File: src/rtl/seq_serial_rx.sv
// Serial frame receiver: start bit, WIDTH data bits LSB-first, one stop bit.
// A received word is held in a one-entry valid/ready buffer until consumed.
// frame_err and overrun are single-cycle pulses reporting bad stop bits and
// good frames lost because the buffer was still full.
module seq_serial_rx #(
    parameter int WIDTH = 8
) (
    input  logic             clk,
    input  logic             rst_n,
    input  logic             d,
    output logic [WIDTH-1:0] data,
    output logic             valid,
    input  logic             ready,
    output logic             busy,
    output logic             frame_err,
    output logic             overrun
);

    localparam int CNT_W = $clog2(WIDTH + 1);

    typedef enum logic [1:0] {
        IDLE,
        DATA,
        STOP,
        BREAK
    } state_t;

    state_t           state_q;
    logic [WIDTH-1:0] shift_q;
    logic [WIDTH-1:0] shift_d;
    logic [CNT_W-1:0] cnt_q;
    logic [WIDTH-1:0] data_q;
    logic             valid_q;
    logic             busy_q;
    logic             frame_err_q;
    logic             overrun_q;
    logic             consume;

    // Right shift with the incoming bit entering at the MSB, so the first
    // data bit ends up in bit 0 once all WIDTH bits have arrived.
    always_comb begin
        shift_d            = shift_q >> 1;
        shift_d[WIDTH-1]   = d;
    end

    assign consume = valid_q && ready;

    // Receive FSM, bit counter, shift register and output buffer; the
    // buffer's consume is applied first so a same-edge commit overrides it.
    always_ff @(posedge clk or negedge rst_n) begin
        if (!rst_n) begin
            state_q     <= IDLE;
            shift_q     <= '0;
            cnt_q       <= '0;
            data_q      <= '0;
            valid_q     <= 1'b0;
            busy_q      <= 1'b0;
            frame_err_q <= 1'b0;
            overrun_q   <= 1'b0;
        end else begin
            frame_err_q <= 1'b0;
            overrun_q   <= 1'b0;
            if (consume) begin
                valid_q <= 1'b0;
            end
            case (state_q)
                IDLE: begin
                    if (!d) begin
                        state_q <= DATA;
                        cnt_q   <= '0;
                        busy_q  <= 1'b1;
                    end
                end
                DATA: begin
                    shift_q <= shift_d;
                    cnt_q   <= cnt_q + CNT_W'(1);
                    if (cnt_q == CNT_W'(WIDTH - 1)) begin
                        state_q <= STOP;
                    end
                end
                STOP: begin
                    if (d) begin
                        state_q <= IDLE;
                        busy_q  <= 1'b0;
                        if (!valid_q || ready) begin
                            data_q  <= shift_q;
                            valid_q <= 1'b1;
                        end else begin
                            overrun_q <= 1'b1;
                        end
                    end else begin
                        frame_err_q <= 1'b1;
                        state_q     <= BREAK;
                    end
                end
                BREAK: begin
                    if (d) begin
                        state_q <= IDLE;
                        busy_q  <= 1'b0;
                    end
                end
                default: begin
                    state_q <= IDLE;
                    busy_q  <= 1'b0;
                end
            endcase
        end
    end

    assign data      = data_q;
    assign valid     = valid_q;
    assign busy      = busy_q;
    assign frame_err = frame_err_q;
    assign overrun   = overrun_q;

endmodule

File: config.mk
export PLATFORM = asap7
export DESIGN_NAME = seq_serial_rx
export DESIGN_NICKNAME = d
export VERILOG_FILES = /design/src/rtl/seq_serial_rx.sv
export SDC_FILE = /design/constraint.sdc
export NUM_CORES = 1
export LEC_CHECK = 0
export ABC_AREA = 1
export BUFFER_PORTS_ARGS = -buffer_cell BUFx4_ASAP7_75t_R
export CAP_MARGIN = 20
export CELL_PAD_IN_SITES_DETAIL_PLACEMENT = 2
export CELL_PAD_IN_SITES_GLOBAL_PLACEMENT = 2
export CORE_UTILIZATION = 35
export CORNER = BC
export DETAILED_ROUTE_END_ITERATION = 10
export PLACE_DENSITY = 0.83
export REMOVE_ABC_BUFFERS = 1
export SLEW_MARGIN = 10
export SYNTH_ARGS = -nofsm -noshare
export SYNTH_HDL_FRONTEND = slang
export SYNTH_SLANG_ARGS = --single-unit
File: constraint.sdc
# times in ps, capacitances in fF
create_clock -name clk -period 175 [get_ports clk]
set_input_delay 43.75 -clock clk [delete_from_list [all_inputs] [get_ports clk]]
set_output_delay 43.75 -clock clk [all_outputs]
set_load 5 [all_outputs]
==> summary.md, run 1 <==
| Metric | Value |
|---|---|
| Vias/cell | `4.987` |
| Min Tclk post-route | `163.9 ps` |
| Min-Delay Path Class | `in -> async` |
| Yosys Warn Count | `1` |
| Pwr Density | `43,240 nW/um2` |
| Outcome | `finished clean` |
| RD Place Congestion | `0.5131` |
| Worst path max stage delay | `50 ps` |
| Num CTS Buffers | `3` |
| DRT iter0 DRCs | `36` |
| Fin Setup TNS | `0 ps` |
| # IOs | `16` |
| Vias in the first global route | `1,227` |
| Final setup vio count | `0` |
| Placed Cells | `232` |
| DRT Pass-1 Iters | `3` |
| Synthesized area | `19.81 um2` |
| N_diodes | `0` |
| CP Class | `reg -> out` |
| TritonCTS clock tree | `done` |
| Fill count | `350` |
| Critical path's slowest cell | `DFFASRHQNx1` |
| DIE WIDTH | `9.524 um` |
| Core ar. | `54.33 um2` |
| Final Hold Violating Endpoints | `0` |
| Synth Register Bits | `26` |
| Max-slew violation count | `0` |
| NumNets Final | `187` |
| DRT Wirelength | `332 um` |
| Sink Count | `26` |
| Leakage power total | `0.01094 uW` |
| XOR/XNOR share of the synthesized area | `0.01619` |
| CTS Hold Bufs | `0` |
| Seq/Total Area, Yosys | `0.4974` |
| Core Util, Final | `0.4498` |
| Port bufs | `15` |
| Avg Cell Area, Syn | `0.1446 um2` |
| Die height | `9.524 um` |
| Global-route wire length before repair | `577 um` |
| WP data required | `131 ps` |
| Detailed-route via count | `1,177` |
| Drt drc | `0` |
| Max rail drop VDD | `6.603 mV` |
| Slew margin rel. | `0.7886` |
| Overflow after GRT | `0` |
| Root buffer cell | `BUFx2` |
| Crit end category | `output port` |
| Total Routing Usage GR | `0.05164` |
| Finished Layout Cells | `236` |
| Gate Count Post-Synth | `137` |
| Die Footprint | `90.71 um2` |
| Netlist cell types | `21` |
| Register area | `9.856 um2` |
| Adder-Cell Fraction of Synth Area | `0` |
| Post-route ant nets | `0` |
| Clk slew on worst S/H paths | `34 ps` |
| Setup Buffers After CTS | `0` |
| Largest net degree at the start of global routing | `27` |
| Period utilisation layout | `0.9366` |
| H-tree levels | `1` |
| Main combinational cell family by area after synthesis | `simple AND/OR/NAND/NOR gates` |
| Worst skew pair latency | `38 ps` |
| Clock buffer depth | `2` |
| Crit start category | `flip-flop` |
| Initial core utilization | `0.3647` |
| Max_cap viols | `0` |
| Post-cts resize count | `0` |
| Post-synthesis simple-gate area fraction | `0.3010` |
| Clock Skew | `3.499 ps` |
| Pwr Total | `1057 uW` |
| Multi-input logic area | `8.354 um2` |
| Area Overhead vs Synth | `23.33%` |
| Worst Tran Pin Value | `67.65 ps` |
| # rows | `27` |
| RSZ-0062 raised after global routing | `no` |
| WP data arrival | `120 ps` |
| Compound-cell area share of the yosys netlist | `0.1045` |
| Cell Chain, Critical Path | `INVx1 > BUFx4` |
| Ratio of cells with drive above 1 in the final layout | `0.1868` |
| Hpwl dp | `261.3 um` |
| Commonest cells after routing, fill and taps aside | `26 x DFFASRHQNx1, 26 x TIEHIx1, 25 x NAND2x1` |
| Fmax | `6101 MHz` |
| Post-DR wirelength/cell | `1.407 um` |
| Worst-path fanout max | `2` |
[state kept, by name, indices dropped and copies added (netlist names)]
signal	cells
busy	1
cnt_q	4
data	8
frame_err	1
overrun	1
shift_q	8
state_q	2
valid	1
[power breakdown]
group | internal, uW | leakage (uW) | total [uW] | switching, uW
logic | 218 | 0.00780 | 538 | 320
clock network | 49.4 | 0.000283 | 120 | 70.8
registers | 321 | 0.00285 | 398 | 77.4
total | 588 | 0.0109 | 1060 | 468
[metrics by stage]
stage                     setup slack, ps  hold WS, ps  instance area (um2)
after floorplan                     7.617        26.85                20.59
after global placement              19.44        43.83                24.04
after detailed placement            16.48        44.42                24.04
after CTS                           9.864        7.953                24.44
after global routing                5.867        7.262                24.44
final                               11.09        8.090                24.44
[critical path: cells and delay by family (launching register included)]
kind	cells	cell delay (ps)
buf+inv	2	31
flops	1	50
[synthesized netlist by cell type, drive strengths merged]
library cell	count	area share
TIEHI	1	0.0022
NAND2	28	0.13
XOR2	2	0.016
AO21	9	0.040
NOR3	1	0.0081
AND3	1	0.0044
DFFASRHQN	26	0.50
AO22	1	0.0066
INV	27	0.063
AND2	1	0.0044
NAND3	8	0.065
OAI21	6	0.035
OA21	1	0.0052
BUF	3	0.016
AOI21	3	0.018
NOR2	19	0.087
[worst paths after layout]
| check | startpoint | to | slack (ps) | depth (start not counted) |
|---|---|---|---|---|
| worst max-delay path | valid | valid | 11 | 2 |
| worst min-delay path | rst_n | state_q[0] | 8 | 1 |
| worst max register to register | state_q[0] | data[4] | 13 | 5 |
| worst min register to register | shift_q[7] | data[7] | 45 | 1 |
| max in group asynchronous | rst_n | data[0] | 151 | 1 |
| min in group clk | d | shift_q[7] | 27 | 2 |
[final cells by class]
cell class	count	share of cell area
flip-flops and latches	26	0.4033
multi-input cells	80	0.3419
repair buffers	19	0.07697
well taps	54	0.06444
inverters	27	0.05072
tie cells	26	0.04654
clock buffers	4	0.01611
[logic make-up (layout without fill, tap and decap cells)]
logic type,after synthesis,after routing
flops,26,26
other cells,1,26
buf+inv,30,50
compound gates,20,20
simple gates,58,58
xor+xnor,2,2
[layer usage]
layer / global-route usage / routed length (um)
M7: 0 / 0
M6: 0 / 0
M5: 0.02687 / 12
M4: 0.006431 / 8
M3: 0.1087 / 175
M2: 0.1090 / 136
Power figures use the tool's default switching activity.
==> run 2: changes to the inputs <==
Settings changed: CORE_MARGIN set to 3.
==> run 2 against run 1 <==
  * Critical path type unchanged
  * Clock power decreased by 17%
  * Hold slack worse by 1.6 ps
  * Largest power group unchanged
  * Sequential power barely moved
  * First-iteration DRC count shrank 36%
  * Utilization is 1.4 points higher
==> summary.md, run 2 (synthesized netlist as in run 1, its figures left out) <==
| Metric | Value |
|---|---|
| Fill count | `334 (was 350)` |
| Initial core utilization | `0.3788 (was 0.3647)` |
| Global-route wire length before repair | `623 um (was 577 um)` |
| Worst Tran Pin Value | `68.46 ps (was 67.65 ps)` |
| Post-route ant nets | `0 (unchanged)` |
| Final setup vio count | `0 (unchanged)` |
| Post-DR wirelength/cell | `1.577 um (was 1.407 um)` |
| Outcome | `finished clean (unchanged)` |
| Crit start category | `flip-flop (unchanged)` |
| Max-slew violation count | `0 (unchanged)` |
| Drt drc | `0 (unchanged)` |
| Final Hold Violating Endpoints | `0 (unchanged)` |
| RSZ-0062 raised after global routing | `no (unchanged)` |
| H-tree levels | `1 (unchanged)` |
| Die Footprint | `182.9 um2 (was 90.71 um2)` |
| CP Class | `reg -> out (unchanged)` |
| Core ar. | `52.31 um2 (was 54.33 um2)` |
| RD Place Congestion | `0.5133 (was 0.5131)` |
| Num CTS Buffers | `3 (unchanged)` |
| # rows | `26 (was 27)` |
| Post-cts resize count | `0 (unchanged)` |
| Worst path max stage delay | `44 ps (was 50 ps)` |
| Largest net degree at the start of global routing | `27 (unchanged)` |
| R2r setup slk | `13 ps (about the same)` |
| DRT iter0 DRCs | `23 (was 36)` |
| DRT Pass-1 Iters | `3 (unchanged)` |
| Clk slew on worst S/H paths | `35 ps (was 34 ps)` |
| Min Tclk post-route | `164.2 ps (was 163.9 ps)` |
| Reg-to-Reg End | `state_q[1] (was data[4])` |
| Sink Count | `26 (unchanged)` |
| Total Routing Usage GR | `0.02632 (was 0.05164)` |
| Die height | `13.52 um (was 9.524 um)` |
| Clock Skew | `3.859 ps (was 3.499 ps)` |
| Detailed-route via count | `1,139 (was 1,177)` |
| Critical path's slowest cell | `DFFASRHQNx1 (unchanged)` |
| FF-to-FF path depth | `5 (unchanged)` |
| Worst Setup SP | `data[7] (was valid)` |
| Clock buffer depth | `2 (unchanged)` |
| Leakage power total | `0.01083 uW (was 0.01094 uW)` |
| Vias/cell | `4.868 (was 4.987)` |
| Detail Route M4 WL | `13 um (was 8 um)` |
| N_diodes | `0 (unchanged)` |
| NumNets Final | `187 (unchanged)` |
| Setup Buffers After CTS | `0 (unchanged)` |
| Pwr Density | `42,710 nW/um2 (was 43,240 nW/um2)` |
| Port bufs | `15 (unchanged)` |
| Vias in the first global route | `1,254 (was 1,227)` |
| Area Overhead vs Synth | `22.52% (was 23.33%)` |
| Hpwl dp | `300 um (was 261.3 um)` |
| WL M3 | `177 um (was 175 um)` |
| Period utilisation layout | `0.9385 (was 0.9366)` |
| WP data required | `131 ps (about the same)` |
| Ratio of cells with drive above 1 in the final layout | `0.1868 (unchanged)` |
| CTS Hold Bufs | `0 (unchanged)` |
| Max rail drop VDD | `7.573 mV (was 6.603 mV)` |
| TritonCTS clock tree | `done (unchanged)` |
| DIE WIDTH | `13.52 um (was 9.524 um)` |
| Worst skew pair latency | `38 ps (about the same)` |
| Commonest cells after routing, fill and taps aside | `26 x DFFASRHQNx1, 26 x TIEHIx1, 25 x NAND2x1 (unchanged)` |
| WHS | `6.457 ps (was 8.090 ps)` |
| Fmax | `6089 MHz (was 6101 MHz)` |
| M2 Routed Length | `166 um (was 136 um)` |
| Fin Setup TNS | `0 ps (unchanged)` |
| Crit end category | `output port (unchanged)` |
| Worst R2R Start | `state_q[0] (unchanged)` |
| WP data arrival | `120 ps (about the same)` |
| Min-Delay Path Class | `in -> async (unchanged)` |
| Worst-path fanout max | `2 (unchanged)` |
| DRT Wirelength | `369 um (was 332 um)` |
| Cell Chain, Critical Path | `INVx1 > BUFx4 (unchanged)` |
| Overflow after GRT | `0 (unchanged)` |
| Root buffer cell | `BUFx2 (unchanged)` |
| Slew margin rel. | `0.7860 (was 0.7886)` |
| # IOs | `16 (unchanged)` |
| Max_cap viols | `0 (unchanged)` |
run 2: cell count changes in the layout (fill, tap and decap cells not counted), sizes merged:
cell	change
BUF	-1
INV	+1
run 2: worst max-delay path by stage:
stage	end	slack (ps)	cells past startpoint
6_report	data[7]	11	2
5_1_grt	data[1]	4	2
4_1_cts	data[5]	9	2
3_5_place_dp	state_q[1]	16	5
3_3_place_gp	state_q[1]	19	5
2_1_floorplan	data[0]	8	5
run 2: where the power goes:
group	leakage, uW	switching [uW]	internal, uW
logic	0.00780	321	218
registers	0.00285	78.2	321
clock network	0.000179	72.0	27.1
total	0.0108	471	566
run 2: metal layers:
layer | part of all wire | GRT usage
M2 | 0.45 | 0.06035
M3 | 0.48 | 0.05168
M4 | 0.035 | 0.003933
M5 | 0.030 | 0.01109
M6 | 0 | 0
M7 | 0 | 0
run 2: cell type report:
type / count / area, um2 / area share
clock buffers: 3 / 0.2187 / 0.009009
clock inverters: 1 / 0.07290 / 0.003003
inverters: 27 / 1.239 / 0.05105
multi-input cells: 80 / 8.354 / 0.3441
flip-flops and latches: 26 / 9.856 / 0.4060
well taps: 52 / 1.516 / 0.06246
tie cells: 26 / 1.137 / 0.04685
repair buffers: 19 / 1.881 / 0.07748
run 2: through the flow:
| stage | cells | util | cell area [um2] | total power, uW | setup slack [ps] |
|---|---|---|---|---|---|
| floorplan | 159 | - | 20.59 | 828.0 | 7.617 |
| global placement | 230 | 0.4585 | 23.98 | 937.4 | 19.27 |
| detailed placement | 230 | 0.4585 | 23.98 | 953.0 | 16.30 |
| CTS | 234 | 0.4640 | 24.28 | 1051 | 9.031 |
| global route | 234 | 0.4640 | 24.28 | 1086 | 4.183 |
| finish | 234 | 0.4640 | 24.28 | 1037 | 10.76 |
run 2: worst max-delay path: cells and delay by family, from the launching register on:
family | cells | cell delay [ps]
DFF | 1 | 44
buffers and inverters | 2 | 36
==> run 3: changes to the inputs <==
Settings changed: PLACE_DENSITY 0.83 to 0.73.
==> run 3 against run 2 <==
  * Flip-flop and latch count stayed put
  * Critical path type is now reg -> reg
  * Clock skew is 0.51 ps lower
  * Non-clock buffer count increased by 1
  * Hold slack gained 1.9 ps
  * Sequential share of layout area is 0.24 points lower
  * Combinational power rose by 2%
==> summary.md, run 3 (synthesized netlist as in run 1, its figures left out) <==
| Metric | Value |
|---|---|
| Die height | `13.52 um (unchanged)` |
| Clk slew on worst S/H paths | `34 ps (was 35 ps)` |
| Ratio of cells with drive above 1 in the final layout | `0.1913 (was 0.1868)` |
| RD Place Congestion | `0.5195 (was 0.5133)` |
| Fin area | `24.42 um2 (was 24.28 um2)` |
| Worst-path fanout max | `13 (was 2)` |
| Crit end category | `flip-flop (was output port)` |
| Global-route M2 utilization | `0.06046 (was 0.06035)` |
| Die Footprint | `182.9 um2 (unchanged)` |
| CTS Hold Bufs | `0 (unchanged)` |
| H-tree levels | `1 (unchanged)` |
| Global-route wire length before repair | `611 um (was 623 um)` |
| Finished Layout Cells | `235 (was 234)` |
| Period utilisation layout | `0.9338 (was 0.9385)` |
| RSZ-0062 raised after global routing | `no (unchanged)` |
| Pwr Density | `42,940 nW/um2 (was 42,710 nW/um2)` |
| Placed Cells | `231 (was 230)` |
| Slew margin rel. | `0.8159 (was 0.7860)` |
| Sink Count | `26 (unchanged)` |
| WP data arrival | `189 ps (was 120 ps)` |
| Vias in the first global route | `1,212 (was 1,254)` |
| Min-Delay Path Class | `in -> async (unchanged)` |
| Area Overhead vs Synth | `23.25% (was 22.52%)` |
| Fmax | `6119 MHz (was 6089 MHz)` |
| Post-DR wirelength/cell | `1.562 um (was 1.577 um)` |
| Setup Buffers After CTS | `0 (unchanged)` |
| # IOs | `16 (unchanged)` |
| Multi-input logic area | `8.354 um2 (unchanged)` |
| CP Class | `reg -> reg (was reg -> out)` |
| Root buffer cell | `BUFx2 (unchanged)` |
| Vias/cell | `5.149 (was 4.868)` |
| Overflow after GRT | `0 (unchanged)` |
| WHS | `8.357 ps (was 6.457 ps)` |
| Fill count | `366 (was 334)` |
| N_diodes | `0 (unchanged)` |
| Leakage power total | `0.01096 uW (was 0.01083 uW)` |
| Register area | `9.856 um2 (unchanged)` |
| DRT iter0 DRCs | `30 (was 23)` |
| Final setup vio count | `0 (unchanged)` |
| GR peak layer | `M2 (unchanged)` |
| Crit start category | `flip-flop (unchanged)` |
| Drt drc | `0 (unchanged)` |
| Initial core utilization | `0.3788 (unchanged)` |
| Core ar. | `52.31 um2 (unchanged)` |
| Max rail drop VDD | `5.518 mV (was 7.573 mV)` |
| Fin Setup TNS | `0 ps (unchanged)` |
| Outcome | `finished clean (unchanged)` |
| Final Hold Violating Endpoints | `0 (unchanged)` |
| M4 Usage GRT | `0.01114 (was 0.003933)` |
| Post-cts resize count | `0 (unchanged)` |
| WP data required | `201 ps (was 131 ps)` |
| Total Routing Usage GR | `0.02584 (was 0.02632)` |
| Worst Tran Pin Value | `58.92 ps (was 68.46 ps)` |
| DRT Wirelength | `367 um (was 369 um)` |
| Post-route ant nets | `0 (unchanged)` |
| Commonest cells after routing, fill and taps aside | `26 x DFFASRHQNx1, 26 x TIEHIx1, 25 x NAND2x1 (unchanged)` |
| Max-slew violation count | `0 (unchanged)` |
| DIE WIDTH | `13.52 um (unchanged)` |
| Clock buffer depth | `2 (unchanged)` |
| TritonCTS clock tree | `done (unchanged)` |
| Hpwl dp | `289.6 um (was 300 um)` |
| GRT M3 Usage | `0.04789 (was 0.05168)` |
| # rows | `26 (unchanged)` |
| Min Tclk post-route | `163.4 ps (was 164.2 ps)` |
| Port bufs | `15 (unchanged)` |
| DRT Pass-1 Iters | `2 (was 3)` |
| Num CTS Buffers | `3 (unchanged)` |
| Clock Skew | `3.348 ps (was 3.859 ps)` |
| Placed Area | `24.13 um2 (was 23.98 um2)` |
| NumNets Final | `188 (was 187)` |
| Largest net degree at the start of global routing | `27 (unchanged)` |
| Worst skew pair latency | `38 ps (about the same)` |
| Max_cap viols | `0 (unchanged)` |
| Detailed-route via count | `1,210 (was 1,139)` |
## run 3: cell count changes in the layout (fill, tap and decap cells not counted)
cell and delta:
BUFx6f +1
## run 3: critical path, stage by stage (launching register included)
cell and delay, ps:
DFFASRHQNx1 66, INVx2 20, NAND2x2 16, BUFx6f 21, NOR2x1 10, AO21x1 13
## run 3: power by group
group	internal [uW]	total (uW)	switching (uW)
combinational	229	552	323
clock	27.1	99.4	72.3
sequential	321	397	76.0
## run 3: routing by layer
metal,vias to the layer above,share of wire,routed length [um]
M1,476,-,-
M2,698,0.46,167
M3,26,0.46,170
M4,10,0.060,22
M5,0,0.016,6
M6,0,0,0
M7,-,0,0
## run 3: metrics by stage
step	setup WS [ps]	utilization	power, uW
after global routing	4.378	0.4668	1099
after CTS	10.09	0.4668	1065
after global placement	20.55	0.4613	957.0
after floorplan	7.617	-	828.0
final	11.59	0.4668	1049
after detailed placement	19.50	0.4613	966.1
## run 3: worst paths after layout
check | from | end | slack [ps] | depth (start not counted)
setup / recovery | state_q[0] | shift_q[5] | 12 | 5
hold / removal | rst_n | frame_err | 8 | 1
setup reg to reg | state_q[0] | shift_q[5] | 12 | 5
hold reg to reg | shift_q[7] | data[7] | 41 | 1
max in group asynchronous | rst_n | shift_q[5] | 151 | 1
min in group clk | d | busy | 28 | 3
## run 3: cell type report
class | count | share of cell area
flip-flops and latches | 26 | 0.4036
multi-input cells | 80 | 0.3421
repair buffers | 20 | 0.08299
well taps | 52 | 0.06209
inverters | 27 | 0.05075
tie cells | 26 | 0.04657
clock buffers | 3 | 0.008955
clock inverters | 1 | 0.002985
